**src/rtl/tnn_serial_neuron_if.sv**
```systemverilog
// Stream bundle for tnn_serial_neuron: activation input, decision output and
// the per-vector control signals (threshold, abort).
interface tnn_serial_neuron_if #(
    parameter int unsigned IN_W  = 2,
    parameter int unsigned ACC_W = 6
);
    logic             clear;
    logic [ACC_W-1:0] thr;
    logic             in_valid;
    logic             in_ready;
    logic [IN_W-1:0]  in_data;
    logic             out_valid;
    logic             out_ready;
    logic             out_bit;
    logic [ACC_W-1:0] out_acc;

    modport master (
        output clear, thr, in_valid, in_data, out_ready,
        input  in_ready, out_valid, out_bit, out_acc
    );

    modport slave (
        input  clear, thr, in_valid, in_data, out_ready,
        output in_ready, out_valid, out_bit, out_acc
    );
endinterface

```
**src/rtl/tnn_serial_neuron.sv**
```systemverilog
// Serial ternary-weight threshold neuron: accumulates N_IN weighted activations
// with saturation and emits one decision bit (sum > thr) per vector.
module tnn_serial_neuron #(
    parameter int unsigned      IN_W    = 2,
    parameter int unsigned      N_IN    = 5,
    parameter int unsigned      ACC_W   = 6,
    parameter logic [2*N_IN-1:0] WEIGHTS = 10'h1F5
) (
    input  logic clk,
    input  logic rst,
    tnn_serial_neuron_if.slave bus
);
    localparam int unsigned IDX_W = (N_IN > 1) ? $clog2(N_IN) : 1;
    localparam logic [IDX_W-1:0] LAST_IDX = IDX_W'(N_IN - 1);
    localparam logic signed [ACC_W:0] SAT_MAX = (ACC_W+1)'((1 << (ACC_W - 1)) - 1);
    localparam logic signed [ACC_W:0] SAT_MIN = ~SAT_MAX;

    typedef enum logic {
        ST_ACC,
        ST_DONE
    } state_t;

    state_t                  state;
    logic [IDX_W-1:0]        idx;
    logic signed [ACC_W-1:0] acc;

    logic [1:0]              wcode;
    logic [ACC_W:0]          ext;
    logic signed [ACC_W:0]   term;
    logic signed [ACC_W:0]   sum;
    logic signed [ACC_W-1:0] acc_next;

    assign bus.in_ready = (state == ST_ACC) && !rst;

    // Weight lookup, signed term and saturating add for the current element.
    always_comb begin
        wcode = 2'b00;
        for (int unsigned i = 0; i < N_IN; i++) begin
            if (idx == IDX_W'(i)) begin
                wcode = WEIGHTS[2*i +: 2];
            end
        end
        ext = (ACC_W+1)'(bus.in_data);
        case (wcode)
            2'b01:   term = ext;
            2'b11:   term = -ext;
            default: term = '0;
        endcase
        sum = {acc[ACC_W-1], acc} + term;
        if (sum > SAT_MAX) begin
            acc_next = ACC_W'(SAT_MAX);
        end else if (sum < SAT_MIN) begin
            acc_next = ACC_W'(SAT_MIN);
        end else begin
            acc_next = ACC_W'(sum);
        end
    end

    always_ff @(posedge clk) begin
        if (rst) begin
            state         <= ST_ACC;
            idx           <= '0;
            acc           <= '0;
            bus.out_valid <= 1'b0;
            bus.out_bit   <= 1'b0;
            bus.out_acc   <= '0;
        end else begin
            case (state)
                ST_ACC: begin
                    if (bus.clear) begin
                        acc <= '0;
                        idx <= '0;
                    end else if (bus.in_valid) begin
                        if (idx == LAST_IDX) begin
                            state         <= ST_DONE;
                            bus.out_valid <= 1'b1;
                            bus.out_acc   <= acc_next;
                            bus.out_bit   <= (acc_next > $signed(bus.thr));
                            acc           <= '0;
                            idx           <= '0;
                        end else begin
                            acc <= acc_next;
                            idx <= idx + IDX_W'(1);
                        end
                    end
                end
                ST_DONE: begin
                    // Result holds until consumed; clear is ignored here.
                    if (bus.out_ready) begin
                        bus.out_valid <= 1'b0;
                        state         <= ST_ACC;
                    end
                end
                default: state <= ST_ACC;
            endcase
        end
    end
endmodule

```
**src/flat_wrapper.sv**
```systemverilog
// flat-port wrapper written by rule: the top's interface ports become plain ports
module tnn_serial_neuron_flat 
#(
    parameter int unsigned      IN_W    = 2,
    parameter int unsigned      N_IN    = 5,
    parameter int unsigned      ACC_W   = 6,
    parameter logic [2*N_IN-1:0] WEIGHTS = 10'h1F5
)
  (clk, rst, bus_clear, bus_thr, bus_in_valid, bus_in_data, bus_out_ready, bus_in_ready, bus_out_valid, bus_out_bit, bus_out_acc);
  tnn_serial_neuron_if #(.IN_W(IN_W), .ACC_W(ACC_W)) bus_i ();
  input  logic clk;
  input  logic rst;
  input wire logic [$bits(bus_i.clear)-1:0] bus_clear;
  input wire logic [$bits(bus_i.thr)-1:0] bus_thr;
  input wire logic [$bits(bus_i.in_valid)-1:0] bus_in_valid;
  input wire logic [$bits(bus_i.in_data)-1:0] bus_in_data;
  input wire logic [$bits(bus_i.out_ready)-1:0] bus_out_ready;
  output wire logic [$bits(bus_i.in_ready)-1:0] bus_in_ready;
  output wire logic [$bits(bus_i.out_valid)-1:0] bus_out_valid;
  output wire logic [$bits(bus_i.out_bit)-1:0] bus_out_bit;
  output wire logic [$bits(bus_i.out_acc)-1:0] bus_out_acc;
  assign bus_i.clear = bus_clear;
  assign bus_i.thr = bus_thr;
  assign bus_i.in_valid = bus_in_valid;
  assign bus_i.in_data = bus_in_data;
  assign bus_i.out_ready = bus_out_ready;
  assign bus_in_ready = bus_i.in_ready;
  assign bus_out_valid = bus_i.out_valid;
  assign bus_out_bit = bus_i.out_bit;
  assign bus_out_acc = bus_i.out_acc;
  tnn_serial_neuron #(.IN_W(IN_W), .N_IN(N_IN), .ACC_W(ACC_W), .WEIGHTS(WEIGHTS)) u_core (.clk(clk), .rst(rst), .bus(bus_i));
endmodule
```
**config.mk**
```make
export PLATFORM = ihp-sg13g2
export DESIGN_NAME = tnn_serial_neuron_flat
export DESIGN_NICKNAME = d
export VERILOG_FILES = /design/src/rtl/tnn_serial_neuron_if.sv /design/src/rtl/tnn_serial_neuron.sv /design/src/flat_wrapper.sv
export SDC_FILE = /design/constraint.sdc
export NUM_CORES = 1
export LEC_CHECK = 0
export BUFFER_PORTS_ARGS = -buffer_cell sg13g2_buf_1
export CAP_MARGIN = 5
export CORE_MARGIN = 18
export CORE_UTILIZATION = 50
export DETAILED_ROUTE_END_ITERATION = 7
export PLACE_DENSITY = 0.79
export SYNTH_ARGS = -nofsm -noshare
export SYNTH_HDL_FRONTEND = slang
export SYNTH_SLANG_ARGS = --single-unit
```
**constraint.sdc**
```tcl
create_clock -name clk -period 3.4 [get_ports clk]
set_clock_uncertainty 0.15 [all_clocks]
set_input_delay 0.17 -clock clk [delete_from_list [all_inputs] [get_ports clk]]
set_output_delay 0.17 -clock clk [all_outputs]
set_load 0.02 [all_outputs]
```
**ihp-sg13g2_excerpts/config.mk**
```make
# Excerpt of ihp-sg13g2/config.mk
# The design's config.mk overrides what is set with ?=.
export DONT_USE_CELLS += \
sg13g2_lgcp_1 \
sg13g2_sighold \
sg13g2_slgcp_1 \
sg13g2_dfrbp_2
export IO_PLACER_V ?= Metal2
export IO_PLACER_H ?= Metal3
export CORE_MARGIN ?= 17.5
export PLACE_DENSITY ?= 0.65
export MIN_ROUTING_LAYER    ?= Metal2
export MAX_ROUTING_LAYER    ?= Metal5
```
**ihp-sg13g2_excerpts/tech.lef**
```lef
# Excerpt of ihp-sg13g2/lef/sg13g2_tech.lef
LAYER Metal1
  TYPE ROUTING ;
  DIRECTION HORIZONTAL ;
  PITCH 0.42 ;
  WIDTH 0.16 ;
END Metal1
LAYER Metal2
  TYPE ROUTING ;
  DIRECTION VERTICAL ;
  PITCH 0.48 ;
  WIDTH 0.20 ;
END Metal2
LAYER Metal3
  TYPE ROUTING ;
  DIRECTION HORIZONTAL ;
  PITCH 0.42 ;
  WIDTH 0.20 ;
END Metal3
LAYER Metal4
  TYPE ROUTING ;
  DIRECTION VERTICAL ;
  PITCH 0.48 ;
  WIDTH 0.20 ;
END Metal4
LAYER Metal5
  TYPE ROUTING ;
  DIRECTION HORIZONTAL ;
  PITCH 0.42 ;
  WIDTH 0.20 ;
END Metal5
# Excerpt of ihp-sg13g2/lef/sg13g2_stdcell.lef
SITE CoreSite
  CLASS CORE ;
  SIZE 0.48 BY 3.78 ;
END CoreSite
```
**ihp-sg13g2_excerpts/setRC.tcl**
```tcl
# Excerpt of ihp-sg13g2/setRC.tcl
# Resistance in kohm and capacitance in pF, per um of wire. Final timing uses extracted values instead.
set_layer_rc -layer Metal2 -resistance 2.53519E-03 -capacitance 1.69121E-04
set_layer_rc -layer Metal3 -resistance 1.54329E-03 -capacitance 1.82832E-04
set_layer_rc -layer Metal4 -resistance 6.31424E-04 -capacitance 1.66454E-04
set_layer_rc -layer Metal5 -resistance 6.84051E-04 -capacitance 8.57431E-05
set_wire_rc -signal -resistance 2.07259E-03 -capacitance 1.73072E-04
set_wire_rc -clock -resistance 2.48603E-03 -capacitance 1.44812E-04
```
**ihp-sg13g2_excerpts/cells.lib**
```liberty
/* Excerpt of the cell library that the flow read, with its values unchanged. It holds, for a
   selection of cell families, the type with the most total area after synthesis of the first run.
   It also covers part of the worst setup path after synthesis of the first run. Some of that path's
   arcs have their delay table, with only the index points near the path's slews and loads. Of an
   arc's conditions, only those that set its delay on the path are kept. Other cells, attributes and
   tables are omitted. */
/* ihp-sg13g2/lib/sg13g2_stdcell_typ_1p20V_25C.lib */
library (sg13g2_stdcell_typ_1p20V_25C) {
  delay_model : table_lookup;
  capacitive_load_unit (1,pf);
  leakage_power_unit : "1pW";
  time_unit : "1ns";
  voltage_unit : "1V";
  nom_temperature : 25;
  nom_voltage : 1.2;
  operating_conditions (sg13g2_stdcell_typ_1p20V_25C) {
    process : 1;
    temperature : 25;
    voltage : 1.2;
  }
  lu_table_template (TIMING_DELAY_7x7ds1) {
    variable_1 : input_net_transition;
    variable_2 : total_output_net_capacitance;
  }
  cell (sg13g2_a21oi_2) {
    area : 14.5152;
    pin (Y) {
      direction : "output";
      function : "!((A1*A2)+B1)";
      timing () {
        related_pin : "A2";
        timing_sense : negative_unate;
        timing_type : combinational;
        cell_fall (TIMING_DELAY_7x7ds1) {
          index_1 ("0.174, 0.3294");
          index_2 ("0.001, 0.0468");
          values ( \
            "0.0866366, 0.20758", \
            "0.11129, 0.26087" \
          );
        }
      }
    }
    pin (A1) {
      direction : "input";
      capacitance : 0.00581304;
    }
    pin (A2) {
      direction : "input";
      capacitance : 0.00608028;
    }
    pin (B1) {
      direction : "input";
      capacitance : 0.00564011;
    }
  }
  cell (sg13g2_a22oi_1) {
    area : 10.8486;
    cell_leakage_power : 138.865;
    pin (Y) {
      direction : "output";
      function : "!((A1*A2)+(B1*B2))";
    }
    pin (A1) {
      direction : "input";
      capacitance : 0.00310361;
    }
    pin (A2) {
      direction : "input";
      capacitance : 0.00309569;
    }
    pin (B1) {
      direction : "input";
      capacitance : 0.00303787;
    }
    pin (B2) {
      direction : "input";
      capacitance : 0.00301539;
    }
  }
  cell (sg13g2_dfrbpq_1) {
    area : 48.9888;
    cell_leakage_power : 510.516;
    pin (Q) {
      direction : "output";
      function : "IQ";
    }
    pin (CLK) {
      direction : "input";
      capacitance : 0.00276968;
    }
    pin (D) {
      direction : "input";
      capacitance : 0.00141962;
    }
    pin (RESET_B) {
      direction : "input";
      capacitance : 0.00508666;
    }
    ff (IQ,IQN) {
      clear : "RESET_B'";
      clocked_on : "CLK";
      next_state : "D";
    }
  }
  cell (sg13g2_nand2_1) {
    area : 7.2576;
    cell_leakage_power : 81.2456;
    pin (Y) {
      direction : "output";
      function : "!(A*B)";
    }
    pin (A) {
      direction : "input";
      capacitance : 0.00288593;
    }
    pin (B) {
      direction : "input";
      capacitance : 0.00297812;
    }
  }
  cell (sg13g2_nor2_1) {
    area : 7.2576;
    cell_leakage_power : 82.9235;
    pin (Y) {
      direction : "output";
      function : "!(A+B)";
      timing () {
        related_pin : "B";
        timing_sense : negative_unate;
        timing_type : combinational;
        cell_fall (TIMING_DELAY_7x7ds1) {
          index_1 ("0.174, 0.3294, 0.6408");
          index_2 ("0.001, 0.0234");
          values ( \
            "0.0545436, 0.154157", \
            "0.0688692, 0.205559", \
            "0.0873237, 0.280785" \
          );
        }
      }
    }
    pin (A) {
      direction : "input";
      capacitance : 0.00304068;
    }
    pin (B) {
      direction : "input";
      capacitance : 0.00291906;
    }
  }
  cell (sg13g2_o21ai_1) {
    area : 9.072;
    cell_leakage_power : 126.64;
    pin (Y) {
      direction : "output";
      function : "!((A1+A2)*B1)";
    }
    pin (A1) {
      direction : "input";
      capacitance : 0.00337155;
    }
    pin (A2) {
      direction : "input";
      capacitance : 0.0033406;
    }
    pin (B1) {
      direction : "input";
      capacitance : 0.00320963;
    }
  }
  cell (sg13g2_or4_1) {
    area : 14.5152;
    pin (X) {
      direction : "output";
      function : "(A+B+C+D)";
      timing () {
        related_pin : "D";
        timing_sense : positive_unate;
        timing_type : combinational;
        cell_fall (TIMING_DELAY_7x7ds1) {
          index_1 ("0.0186, 0.0966, 0.174");
          index_2 ("0.001, 0.0234");
          values ( \
            "0.140717, 0.227439", \
            "0.166576, 0.253652", \
            "0.190548, 0.278023" \
          );
        }
      }
    }
    pin (A) {
      direction : "input";
      capacitance : 0.00258785;
    }
    pin (B) {
      direction : "input";
      capacitance : 0.00249715;
    }
    pin (C) {
      direction : "input";
      capacitance : 0.00246439;
    }
    pin (D) {
      direction : "input";
      capacitance : 0.00238229;
    }
  }
  cell (sg13g2_xnor2_1) {
    area : 14.5152;
    pin (Y) {
      direction : "output";
      function : "!(A^B)";
      timing () {
        related_pin : "B";
        timing_sense : positive_unate;
        timing_type : combinational;
        when : "A";
        cell_fall (TIMING_DELAY_7x7ds1) {
          index_1 ("0.0186, 0.0966, 0.174");
          index_2 ("0.001, 0.0234");
          values ( \
            "0.0719399, 0.16319", \
            "0.103958, 0.197621", \
            "0.124748, 0.219568" \
          );
        }
      }
    }
    pin (A) {
      direction : "input";
      capacitance : 0.00562179;
    }
    pin (B) {
      direction : "input";
      capacitance : 0.00508831;
    }
  }
}
```
Word-level counts from Yosys, hierarchy flattened --
Cells that the tools add are included.
Cells by class: bitwise logic cells 2, reduce and logical (&&, ||, !) cells 7, magnitude comparators 3, mux-type cells 24, add/subtract/negate cells 3, equal/unequal tests 10
Operators with widths (count):
- two-way mux 6 bit | 5
- case mux 7 bit (2 select lines) | 1
- two-way mux 1 bit | 10
- two-way mux 3 bit | 3
- != test 2 bit, second input constant | 4
- AND reduction 4 bit | 2
- adder 7 bit | 1
- greater-than comparator 7 x 6 -> 1 bit, second input constant | 1
- less-than comparator 7 x 6 -> 1 bit, second input constant | 1
- negation 2 -> 7 bit | 1
- == test 3 x 2 -> 1 bit, second input constant | 2
- greater-than comparator 6 bit | 1
- two-way mux 2 bit | 3
- case mux 1 bit (2 select lines) | 2
- adder 3 x 1 -> 3 bit, second input constant | 1
- == test 3 x 1 -> 1 bit, second input constant | 1
- == test 3 bit, second input constant | 1
- zero test 3 bit | 1
- == test 2 x 1 -> 1 bit, second input constant | 1
- == test 2 bit, second input constant | 1
- NOT 1 bit | 2
- AND reduction 2 bit | 1
- nonzero test 2 bit | 1
- logical AND 1 bit | 1
- zero test 1 bit | 1
Storage, ports and cells: bits in registers 18, word-level logic and storage cells 55, output and inout port bits 9, input port bits 13

Longest topological paths before layout --
Gate-level depths: netlist of the first run.
word-level depth 15, gate-level depth with buffers 10, mapped depth without buffers 9

Least setup slack after synthesis of the first run --
Ideal clock, no wire load.
path type register to register, start point register u_core.idx[1], end point register, netlist name u_core.bus.out_bit, arrival time 1436 ps, library setup time 127 ps, period minus slack after synthesis 1713 ps, cell stages (with the launch flop) 11, buffers on the path 1, path slack 1687 ps, cells stage by stage dfrbpq_1 -> buf_16 -> o21ai_1 -> o21ai_1 -> o21ai_1 -> a21oi_2 -> xnor2_1 -> a221oi_1 -> nor2_1 -> or4_1 -> a22oi_1
Between the ends: cells in the longest elaborated chain, start to end 13, elaborated cells between the ends (all ways) 20, classes of those cells add/sub: 1; order compare: 3; eq/ne: 6; mux: 8; reduce/logical: 2
Ends and longest elaborated chain:
- start, declared | RTL line tnn_serial_neuron.sv:24 | logic [IDX_W-1:0] idx;
- start signal, assigned | RTL line tnn_serial_neuron.sv:83 | idx <= idx + IDX_W'(1);
- zero test 3 bit | RTL line tnn_serial_neuron.sv:39 | if (idx == IDX_W'(i)) begin
- two-way mux 1 bit (2 in series) | RTL line tnn_serial_neuron.sv:39
- two-way mux 2 bit (3 in series) | RTL line tnn_serial_neuron.sv:39
- == test 2 bit or == test 2 x 1 -> 1 bit (tied branches) | RTL line tnn_serial_neuron.sv:44 | case (wcode)
- case mux 7 bit (2 select lines) | RTL line tnn_serial_neuron.sv:44
- adder 7 bit | RTL line tnn_serial_neuron.sv:49 | sum = {acc[ACC_W-1], acc} + term;
- less-than comparator 7 x 6 -> 1 bit | RTL line tnn_serial_neuron.sv:52 | end else if (sum < SAT_MIN) begin
- two-way mux 6 bit | RTL line tnn_serial_neuron.sv:52
- two-way mux 6 bit | RTL line tnn_serial_neuron.sv:50 | if (sum > SAT_MAX) begin
- greater-than comparator 6 bit | RTL line tnn_serial_neuron.sv:78 | bus.out_bit <= (acc_next > $signed(bus.thr));
Several ways; a longest one is shown, not always the timed one. A chain may end at the register's enable or synchronous reset.

Worst setup path after layout of the first run --
start point register u_core.idx[1], end point register, netlist name u_core.bus.out_bit
Between the ends: cells in the longest elaborated chain, start to end 13, elaborated cells between the ends (all ways) 20, classes of those cells add/sub: 1; order compare: 3; eq/ne: 6; mux: 8; reduce/logical: 2
Ends and longest elaborated chain (RTL line):
- zero test 3 bit | tnn_serial_neuron.sv:39
- two-way mux 1 bit (2 in series) | tnn_serial_neuron.sv:39
- two-way mux 2 bit (3 in series) | tnn_serial_neuron.sv:39
- == test 2 bit or == test 2 x 1 -> 1 bit (tied branches) | tnn_serial_neuron.sv:44
- case mux 7 bit (2 select lines) | tnn_serial_neuron.sv:44
- adder 7 bit | tnn_serial_neuron.sv:49
- less-than comparator 7 x 6 -> 1 bit | tnn_serial_neuron.sv:52
- two-way mux 6 bit | tnn_serial_neuron.sv:52
- two-way mux 6 bit | tnn_serial_neuron.sv:50
- greater-than comparator 6 bit | tnn_serial_neuron.sv:78
Several ways; a longest one is shown, not always the timed one.

Cells and area after synthesis of the first run, for the excerpt's cell types --
Instances and area:
- dfrbpq_1 | count 18, area 881.8 µm²
- nor2_1 | count 25, area 181.4 µm²
- o21ai_1 | count 17, area 154.2 µm²
- a22oi_1 | count 14, area 151.9 µm²
- nand2_1 | count 14, area 101.6 µm²
- xnor2_1 | count 2, area 29.0 µm²
- a21oi_2 | count 1, area 14.5 µm²
- or4_1 | count 1, area 14.5 µm²
- other types (25) | count 82, area 838.3 µm²
- all cells | count 174, area 2367.3 µm²

Slew, load and delay along the worst setup path after synthesis of the first run --
Ideal clock, no wire load.
Launch: path type register to register, launch clock arrival 0.0000 ns
Arc by arc:
- dfrbpq_1 | timing arc CLK -> Q, transitions rise -> fall, input transition 0.0000 ns, load 0.0168 pF, cell delay 0.1839 ns, arrival at the output 0.1839 ns
- buf_16 | timing arc A -> X, transitions fall -> fall, input transition 0.0597 ns, load 0.0276 pF, cell delay 0.0874 ns, arrival at the output 0.2713 ns
- o21ai_1 | timing arc A2 -> Y, transitions fall -> rise, input transition 0.0225 ns, load 0.0064 pF, cell delay 0.0981 ns, arrival at the output 0.3694 ns
- o21ai_1 | timing arc B1 -> Y, transitions rise -> fall, input transition 0.0995 ns, load 0.0112 pF, cell delay 0.1038 ns, arrival at the output 0.4732 ns
- o21ai_1 | timing arc A2 -> Y, transitions fall -> rise, input transition 0.0869 ns, load 0.0155 pF, cell delay 0.1900 ns, arrival at the output 0.6631 ns
- a21oi_2 | timing arc A2 -> Y, transitions rise -> fall, input transition 0.1902 ns, load 0.0104 pF, cell delay 0.1146 ns, arrival at the output 0.7777 ns
- xnor2_1 | timing arc B -> Y, transitions fall -> fall, input transition 0.0763 ns, load 0.0030 pF, cell delay 0.1037 ns, arrival at the output 0.8815 ns
- a221oi_1 | timing arc A2 -> Y, transitions fall -> rise, input transition 0.0445 ns, load 0.0154 pF, cell delay 0.2573 ns, arrival at the output 1.1388 ns
- nor2_1 | timing arc B -> Y, transitions rise -> fall, input transition 0.2586 ns, load 0.0023 pF, cell delay 0.0692 ns, arrival at the output 1.2079 ns
- or4_1 | timing arc D -> X, transitions fall -> fall, input transition 0.0531 ns, load 0.0029 pF, cell delay 0.1595 ns, arrival at the output 1.3675 ns
- a22oi_1 | timing arc B1 -> Y, transitions fall -> rise, input transition 0.0418 ns, load 0.0014 pF, cell delay 0.0686 ns, arrival at the output 1.4360 ns
End of the path: arrival time 1.4360 ns, required time 3.1226 ns, path slack 1.6866 ns

==> results of run 1 <==
==> cell usage in the layout (no fill, tap or decap), types with 2 or more instances in the layout <==
cell type / count
nand3_1: 4
o21ai_1: 17
xnor2_1: 2
a22oi_1: 14
mux2_1: 2
dfrbpq_1: 18
nand2b_1: 7
nand2_1: 14
a21oi_1: 14
nor3_1: 6
buf_2: 5
buf_1: 29
nand4_1: 3
tiehi: 18
inv_1: 16
nor2_1: 25
nand3b_1: 2
a221oi_1: 4
a21o_1: 2
nor2b_1: 7
or2_2: 2
==> area by class of cell <==
type                            count  share of cell area, %
Clock buffer                        5                   1.72
Clock inverter                      2                  0.413
Inverter                           14                   2.89
Multi-Input combinational cell    134                   48.6
Sequential cell                    18                   33.4
Tie cell                           18                   4.96
Timing Repair Buffer               29                   7.98
==> flip-flops by register name, indices dropped and copies added, names as in the netlist <==
register and count:
u_core.acc 6, u_core.bus.out_bit 1, u_core.state 1, u_core.bus.out_valid 1
u_core.bus.out_acc 6, u_core.idx 3
==> synth_stat cells (3+ instances only) <==
cell and instances:
a221oi_1 4, a22oi_1 14, nor2b_1 7, inv_1 14, nand3_1 4, a21oi_1 14
nand4_1 3, o21ai_1 17, nand2b_1 7, nand2_1 14, dfrbpq_1 18, nor3_1 6
nor2_1 25
==> routing by layer <==
| metal | wire [um] | part of all wire (%) | GRT usage [%] | up-vias |
|---|---|---|---|---|
| Metal1 | - | - | - | 700 |
| Metal5 | 0 | 0 | 0 | - |
| Metal2 | 2230 | 50 | 15.7 | 589 |
| Metal3 | 2090 | 47 | 9.71 | 38 |
| Metal4 | 125 | 2.8 | 0 | 0 |
==> stage by stage <==
| stage | hold slack [ps] | cell area (um2) |
|---|---|---|
| 2_1_floorplan | 143 | 2490 |
| 3_3_place_gp | 145 | 2580 |
| 3_5_place_dp | 152 | 2580 |
| 4_1_cts | 26.0 | 2640 |
| 5_1_grt | 28.6 | 2640 |
| 6_report | 31.5 | 2640 |
==> cells by family after synthesis <==
| logic type | share of synthesized area [%] |
|---|---|
| xor+xnor | 1.23 |
| flops | 37.2 |
| simple gates | 28.1 |
| buf+inv | 8.35 |
| other cells | 0.307 |
| mux | 2.38 |
| compound gates | 22.4 |
==> power by group <==
part / total [mW] / switching [mW] / internal [mW]
logic: 0.0396 / 0.0257 / 0.0139
registers: 0.288 / 0.00140 / 0.287
clock network: 0.0811 / 0.0500 / 0.0310
total: 0.409 / 0.0771 / 0.332
==> worst min path at each step <==
stage	from	endpoint	slack [ps]	cells past startpoint
2_1_floorplan	bus_clear	u_core.idx[2]$_SDFFE_PP0P_	140	3
3_3_place_gp	u_core.bus.out_acc[2]$_SDFFE_PP0P_	u_core.bus.out_acc[2]$_SDFFE_PP0P_	150	2
3_5_place_dp	u_core.bus.out_valid$_SDFFE_PP0P_	u_core.bus.out_valid$_SDFFE_PP0P_	150	2
4_1_cts	bus_out_ready	u_core.state$_SDFF_PP0_	30	4
5_1_grt	bus_out_ready	u_core.state$_SDFF_PP0_	30	4
6_report	rst	u_core.bus.out_acc[3]$_SDFFE_PP0P_	30	2
==> impl_metrics.yaml, run 1 <==
floorplan:
  start_util_pct: 54.1
  rows: 17
  io_pins: 22
  dieHeight_um: 105
  die_x_um: 105
  die_area_um2: 11000
  coreArea_um2: 4380
  n_tap_cell: 0
critical_path:
  regToRegStartpoint: "u_core.idx[1]$_SDFFE_PP0P_"
  crit_path_end_kind: "register"
  cp_top_family: "compound AO/OA/AOI/OAI gates"
  r2r_slack_ps: 1340
  critPathLaunch: "u_core.idx[1]$_SDFFE_PP0P_"
  critical_path.endpoint: "u_core.bus.out_bit$_SDFFE_PP0P_"
  path_common_cell: "o21ai_1"
  cp_cell_sequence: "buf_1 > o21ai_1 > o21ai_1 > o21ai_1 > a21oi_2 > xnor2_1 > a221oi_1 > nor2_1 > or4_1 > a22oi_1"
  path_depth: 10
  worst_ep_arrival_time_ps: 1980
  cpMaxStageDelayCell: "a221oi_1"
  cp-start-kind: "register"
  crit_type: "reg2reg"
  worst-path-buf-inv: 1
  r2r-end: "u_core.bus.out_bit$_SDFFE_PP0P_"
  crit_required_ps: 3320
  r2r_cells: 10
  cp_slowest_stage_delay_ps: 320
  cp_max_fo: 6
final_layout:
  num-fill-cells: 260
  post-route-util_pct: 60.2
  final_cell_count_no_fill: 220
  multi_input_area_um2: 1280
  drive_gt1_share_pct: 4.09
  syn2layout_area_growth_pct: 11.3
  nets: 233
  num_antenna_cells: 0
  final-seq-area_um2: 882
cts:
  cts.repair.resized: 0
  numCtsBuffers: 5
  ctsHoldBuffers: 0
  cts_buffer_depth: 2
  postCtsSetupBuffers: 0
  cts_max_level: 2
  path_clk_slew_ps: 60
  cts_tree: "done"
  clockRootBuffer: "buf_2"
  cts.sinks: 18
  clk_latency_ps: 200
placed_design:
  dpl.hpwl_mm: 3.53
  post-place-ws_ps: 1410
  portBuffers: 21
  placedCellCount: 213
  gp_congestion: 0.523
drt:
  drcViolationCount: 0
  viasPerCell: 6.03
  vias: 1327
  drt_iter0_drc: 67
  postRouteAntennaNets: 0
  drtPass1Iterations: 4
  wl_mm: 4.45
  routedWlPerCell_um: 20.2
synthesis:
  ys_types: 33
  synth.largest_area_cell: "dfrbpq_1"
  synth_top_area_share_pct: 37.2
  syn_inst: 174
  syn_area_um2: 2370
  syn_area_per_cell_um2: 13.6
  synth_ff_type: "dfrbpq_1"
  synth_area_leaders: "dfrbpq_1 37%, nor2_1 7.7%, o21ai_1 6.5%"
  yosys_warnings: 1
  yosysSeqAreaShare_pct: 37.2
  ys_seq_elements: 18
sta:
  relSlewSlack_pct: 86.9
  rsz0062_at_grt: "false"
  final-hold-violation-count: 0
  fin_setup_tns_ps: 0
  finalMaxSlewViolations: 0
  drv_fanout: 0
  fmax_mhz: 486
  period_share_pct: 60.5
  fin_crit_ps: 2060
  setup_viol: 0
  layout_setup_ws_ps: 1340
  worst_pin_slew_ps: 329
grt:
  grt_pass1_vias: 1317
  antenna_found_initial: 0
  grt_max_degree: 9
  overflow: 0
  grt_pass1_wl_mm: 7.45
  grt_usage_pct: 6.16
power_and_ir_drop:
  peakVddDrop_mv: 1.11
  p_leak_nw: 115
  power_mw: 0.409
  powerDensity_nw_per_um2: 155
flow_run:
  maxCapViolCount: 0
min_path:
  min-delay-path-class: "in2reg"
outcome:
  status: "finished clean"
Power figures use the tool's default switching activity.
==> run 2: changes to the inputs <==
--- a/config.mk
+++ b/config.mk
@@ -5,12 +5,13 @@
 export SDC_FILE = /design/constraint.sdc
 export NUM_CORES = 1
 export LEC_CHECK = 0
+export ABC_AREA = 1
 export BUFFER_PORTS_ARGS = -buffer_cell sg13g2_buf_1
 export CAP_MARGIN = 5
 export CORE_MARGIN = 18
 export CORE_UTILIZATION = 50
 export DETAILED_ROUTE_END_ITERATION = 7
-export PLACE_DENSITY = 0.79
+export PLACE_DENSITY = 0.8
 export SYNTH_ARGS = -nofsm -noshare
 export SYNTH_HDL_FRONTEND = slang
 export SYNTH_SLANG_ARGS = --single-unit
==> constraint.sdc (replaced) <==
create_clock -name clk -period 1.9 [get_ports clk]
set_clock_uncertainty 0.15 [all_clocks]
set_input_delay 0.095 -clock clk [delete_from_list [all_inputs] [get_ports clk]]
set_output_delay 0.095 -clock clk [all_outputs]
set_load 0.02 [all_outputs]
==> impl_metrics.yaml, run 2 <==
outcome:
  status: "finished clean"
critical_path:
  cp_max_fo: 5
  cp-start-kind: "register"
  worst_ep_arrival_time_ps: 1780
  crit_type: "reg2reg"
  crit_path_end_kind: "register"
  crit_required_ps: 1820
  critPathLaunch: "u_core.idx[0]$_SDFFE_PP0P_"
  regToRegStartpoint: "u_core.idx[0]$_SDFFE_PP0P_"
final_layout:
  nets: 239
  num-fill-cells: 229
  finalInstanceArea_um2: 2690
  drive_gt1_share_pct: 22.1
  post-route-util_pct: 64.0
  reg.largest.list: "u_core.acc: 6 flops, u_core.bus.out_acc: 6 flops, u_core.idx: 3 flops"
  num_antenna_cells: 0
  syn2layout_area_growth_pct: 23.6
  final_cell_count_no_fill: 226
  final_cell_mix: "36 x buf_1, 26 x nand2_1, 22 x nand2_2, 22 x inv_1, 19 x a21oi_1"
  final_common_cell: "buf_1"
sta:
  layout_setup_ws_ps: 40.2
  drv_fanout: 0
  hold_ws_ps: 19.4
  period_share_pct: 97.9
  fin_crit_ps: 1860
  final-hold-violation-count: 0
  fmax_mhz: 538
  setup_viol: 0
  finalMaxSlewViolations: 0
  worst_pin_slew_ps: 383
  relSlewSlack_pct: 84.7
  fin_setup_tns_ps: 0
  rsz0062_at_grt: "true"
drt:
  drt_iter0_drc: 75
  postRouteAntennaNets: 0
  vias: 1236
  drcViolationCount: 0
  wl_metal2_mm: 2.62
  viasPerCell: 5.47
  dr_wl_metal4_um: 298
  drtPass1Iterations: 4
  routedWlPerCell_um: 20.0
  wl_mm: 4.52
  dr_wl_metal3_mm: 1.60
cts:
  cts_buffer_depth: 2
  numCtsBuffers: 5
  cts.sinks: 18
  clockRootBuffer: "buf_2"
  path_clk_slew_ps: 60
  cts_tree: "done"
  clk_latency_ps: 180
  cts_max_level: 2
placed_design:
  placedCellCount: 205
  dpl.hpwl_mm: 3.36
  post-place-ws_ps: -7.23
  placed_area_um2: 2460
  gp_congestion: 0.490
  portBuffers: 21
synthesis:
  syn_inst: 164
  syn_area_um2: 2170
  synth_top_area_share_pct: 40.6
  ys_seq_elements: 18
  syn_area_per_cell_um2: 13.2
  synth.largest_area_cell: "dfrbpq_1"
  ys_types: 26
  yosys.cell_count.top_type: "nand2_1"
  synth_area_leaders: "dfrbpq_1 41%, nand2_1 10%, nand2_2 8.5%"
  yosys-top-cells-count: "31 x nand2_1, 21 x inv_1, 19 x a21oi_1"
  synth_ff_type: "dfrbpq_1"
  yosysSeqAreaShare_pct: 40.6
  yosys_warnings: 1
power_and_ir_drop:
  p_leak_nw: 105
  power_mw: 0.771
  powerDensity_nw_per_um2: 287
  peakVddDrop_mv: 6.52
flow_run:
  maxCapViolCount: 0
grt:
  overflow: 0
  antenna_found_initial: 0
  grt_max_degree: 9
  grt_usage_pct: 5.98
  grt_pass1_wl_mm: 7.03
  grt_pass1_vias: 1190
min_path:
  worstHoldStart: "bus_thr[4]"
  min-delay-path-class: "in2reg"
floorplan:
  n_tap_cell: 0
  coreArea_um2: 4190
  io_pins: 22
  die_area_um2: 10400
  dieHeight_um: 102
  die_x_um: 102
  rows: 17
  start_util_pct: 51.8
==> run 2: cell count changes after synthesis, sizes merged, moves of 4 or more <==
cell,previous run,this run
nand2,14,48
a21oi,15,22
nor3,6,1
nor2,25,15
buf,7,3
o21ai,17,10
nand2b,7,2
inv,14,24
a22oi,14,2
==> run 2: path summary, 6_finish.rpt <==
path	to	slack (ps)	depth (start not counted)
max reg2reg	u_core.bus.out_bit$_SDFFE_PP0P_	40	22
min	u_core.bus.out_bit$_SDFFE_PP0P_	20	4
max	u_core.bus.out_bit$_SDFFE_PP0P_	40	22
min reg2reg	u_core.bus.out_valid$_SDFFE_PP0P_	180	2
==> run 2: area by class of cell <==
class                      count  area, um2  share of cell area [%]
inverter                      24        142                    5.27
clock buffer                   5       45.4                    1.69
sequential                    18        887                    33.0
clock inverter                 2       10.9                   0.405
multi-input combinational    118       1140                    42.6
tie                           18        131                    4.86
timing repair buffer          41        327                    12.2
==> run 2: what timing repair did <==
action / CTS / global route
cloned: 0 / 0
hold endpoints to repair: 2 / 0
gates resized for setup: 1 / 13
setup endpoints to repair: 1 / 2
pin swaps: 0 / 12
hold buffers: 2 / 0
setup buffers: 1 / 11
==> run 2: power by group <==
group          total [mW]  switching (mW)  internal, mW
Combinational       0.107          0.0657        0.0412
Clock               0.142          0.0862        0.0556
Sequential          0.522         0.00402         0.518
==> run 2: routing by layer <==
metal,part of all wire [%],vias to the layer above,track usage (%)
Metal4,6.6,0,0.187
Metal2,58,542,17.6
Metal1,-,636,-
Metal3,35,58,7.54
Metal5,0,-,0
==> run 2: cell families after synthesis <==
family	share of synthesized area [%]
simple gates	30.8
compound gates	15.8
buf+inv	7.77
flops	40.6
xor+xnor	4.68
other cells	0.334
==> run 2: critical path: stages, from the launching register on <==
cell and delay [ps]:
dfrbpq_2 220, nor2_2 40, inv_2 50, nand2_2 70
nand2_2 50, nand3_1 120, a21oi_2 110, nor2b_2 40
nor2b_2 70, nand2_2 50, nand3_1 60, nand3_1 100
buf_4 120, nand2_2 30, nand2_2 90, nor2_2 90
nor2_2 50, nand2_2 30, nand2_2 50, nand2_2 30
nand2_2 40, nand2_2 30, a21oi_2 50
==> run 3: changes to the inputs <==
==> constraint.sdc (replaced) <==
create_clock -name clk -period 1.75 [get_ports clk]
set_clock_uncertainty 0.15 [all_clocks]
set_input_delay 0.0875 -clock clk [delete_from_list [all_inputs] [get_ports clk]]
set_output_delay 0.0875 -clock clk [all_outputs]
set_load 0.02 [all_outputs]
==> impl_metrics.yaml, run 3 (synthesis gave the netlist of run 2 again) <==
critical_path:
  crit_required_ps: 1660
  r2r_slack_ps: -60
  r2r-end: "u_core.bus.out_bit$_SDFFE_PP0P_"
  regToRegStartpoint: "u_core.idx[2]$_SDFFE_PP0P_"
  cpMaxStageDelayCell: "dfrbpq_2"
  cp-start-kind: "register"
  cp_max_fo: 5
  worst_ep_arrival_time_ps: 1720
  worst-path-buf-inv: 4
  r2r_cells: 16
  crit_path_end_kind: "register"
  cp_top_family: "simple AND/OR/NAND/NOR gates"
  path_common_cell: "nand2_2"
  cp_cell_sequence: "inv_4 > nand2_2 > nor2_2 > xor2_1 > nor2b_2 > nor2b_2 > nand2_2 > nand3_1 > buf_1 > inv_1 > nand2_2 > inv_1 > a21oi_2 > a221oi_1 > nand2_2 > a21oi_2"
  crit_type: "reg2reg"
  cp_slowest_stage_delay_ps: 210
final_layout:
  final_common_cell: "buf_1"
  num_antenna_cells: 0
  final_cell_mix: "48 x buf_1, 26 x nand2_1, 23 x inv_1"
  final_cell_count_no_fill: 241
  post-route-util_pct: 67.1
  nets: 254
  syn2layout_area_growth_pct: 29.6
  drive_gt1_share_pct: 22.0
  num-fill-cells: 229
  reg.largest.list: "u_core.acc: 6 flops, u_core.bus.out_acc: 6 flops, u_core.idx: 3 flops"
cts:
  path_clk_slew_ps: 60
  cts.sinks: 18
  cts_max_level: 2
  clockRootBuffer: "buf_2"
  clk_latency_ps: 190
  numCtsBuffers: 5
  cts_tree: "done"
  cts_buffer_depth: 2
power_and_ir_drop:
  pwr-share-seq_pct: 66.7
  p_comb_share_pct: 15.6
  powerDensity_nw_per_um2: 302
  p_sw_mw: 0.170
  p_leak_nw: 97.3
  power.internal_mw: 0.679
  clkPwrFrac_pct: 17.7
  peakVddDrop_mv: 3.88
  power_switching_share_pct: 20.0
sta:
  drv_fanout: 0
  period_share_pct: 103
  worst_pin_slew_ps: 518
  fin_crit_ps: 1810
  relSlewSlack_pct: 79.3
  hold_ws_ps: 22.0
  final-hold-violation-count: 0
  rsz0062_at_grt: "true"
  layout_setup_ws_ps: -59.0
  setup_viol: 2
  finalMaxSlewViolations: 0
  fmax_mhz: 553
floorplan:
  n_tap_cell: 0
  io_pins: 22
  rows: 17
  die_x_um: 102
  die_area_um2: 10400
  coreArea_um2: 4190
  dieHeight_um: 102
  start_util_pct: 51.8
drt:
  drtPass1Iterations: 4
  postRouteAntennaNets: 0
  viasPerCell: 5.08
  drt_iter0_drc: 35
  drcViolationCount: 0
  routedWlPerCell_um: 18.1
  wl_mm: 4.35
  vias: 1225
placed_design:
  portBuffers: 21
  gp_congestion: 0.511
  dpl.hpwl_mm: 3.29
  placedCellCount: 216
grt:
  grt_pass1_wl_mm: 6.92
  grt_pass1_vias: 1238
  grt_usage_pct: 5.90
  grt_max_degree: 9
  overflow: 0
  antenna_found_initial: 0
outcome:
  violations: "negative setup slack"
  status: "complete, but fails checks"
min_path:
  worstHoldStart: "bus_thr[4]"
  holdPathEnd: "u_core.bus.out_bit$_SDFFE_PP0P_"
  min-delay-path-class: "in2reg"
  hold_depth: 4
flow_run:
  maxCapViolCount: 0
==> run 3: cell types whose count changed in the layout (fill, tap and decap cells not counted), sizes merged <==
cell         before  now
dlygate4sd3       2    3
buf              44   58
==> run 3: repair_timing <==
action,CTS,global route
gates resized for setup,6,11
setup buffers,7,8
hold buffers,3,0
hold endpoints to repair,3,0
endpoints found under the setup margin,1,12
pin swaps,5,8
==> run 3: cell type report <==
type                       count  area, um2  area share, %
multi-input combinational    118       1160           41.2
clock inverter                 2       10.9          0.387
timing repair buffer          56        443           15.7
sequential                    18        885           31.5
clock buffer                   5       45.4           1.61
tie                           18        131           4.64
inverter                      24        140           4.96
==> run 3: worst max-delay path by stage <==
stage	start	to	slack [ps]	cells after the start
6_report	u_core.idx[2]$_SDFFE_PP0P_	u_core.bus.out_bit$_SDFFE_PP0P_	-60	16
5_1_grt	u_core.idx[2]$_SDFFE_PP0P_	u_core.bus.out_bit$_SDFFE_PP0P_	-240	18
4_1_cts	u_core.idx[2]$_SDFFE_PP0P_	u_core.bus.out_bit$_SDFFE_PP0P_	-30	18
3_5_place_dp	u_core.idx[1]$_SDFFE_PP0P_	u_core.bus.out_bit$_SDFFE_PP0P_	-90	22
3_3_place_gp	u_core.idx[2]$_SDFFE_PP0P_	u_core.bus.out_bit$_SDFFE_PP0P_	3	20
2_1_floorplan	u_core.idx[2]$_SDFFE_PP0P_	u_core.bus.out_bit$_SDFFE_PP0P_	30	21
==> run 3: worst register-to-register path: stages (launching register included) <==
cell      delay (ps)
dfrbpq_2         210
inv_4             30
nand2_2           40
nor2_2            90
xor2_1           150
nor2b_2          130
nor2b_2           40
nand2_2           30
nand3_1           90
buf_1            100
inv_1             40
nand2_2           90
inv_1             80
a21oi_2           60
a221oi_1         190
nand2_2           90
a21oi_2           60
==> run 3: power groups by stage <==
| stage | clock network, mW | registers (mW) | logic, mW |
|---|---|---|---|
| after global routing | 0.174 | 0.565 | 0.147 |
| after detailed placement | 0 | 0.575 | 0.106 |
| after global placement | 0 | 0.575 | 0.101 |
| after floorplan | 0 | 0.575 | 0.0747 |
| after CTS | 0.153 | 0.566 | 0.119 |
| final | 0.150 | 0.567 | 0.132 |
==> run 3: per-layer routing <==
layer | up-vias | wire length [um] | global-route usage (%)
Metal1 | 668 | - | -
Metal4 | 0 | 333 | 0.514
Metal2 | 503 | 2520 | 17.5
Metal5 | - | 0 | 0
Metal3 | 54 | 1500 | 7.13
==> run 3: metrics by stage <==
step	area, um2	total power, mW	TNS, ps	setup slack [ps]
global placement	2540	0.676	0	3.29
detailed placement	2540	0.681	-85.9	-85.9
CTS	2720	0.838	-29.0	-29.0
floorplan	2300	0.650	0	27.5
global route	2810	0.886	-1090	-237
finish	2810	0.850	-79.8	-59.0
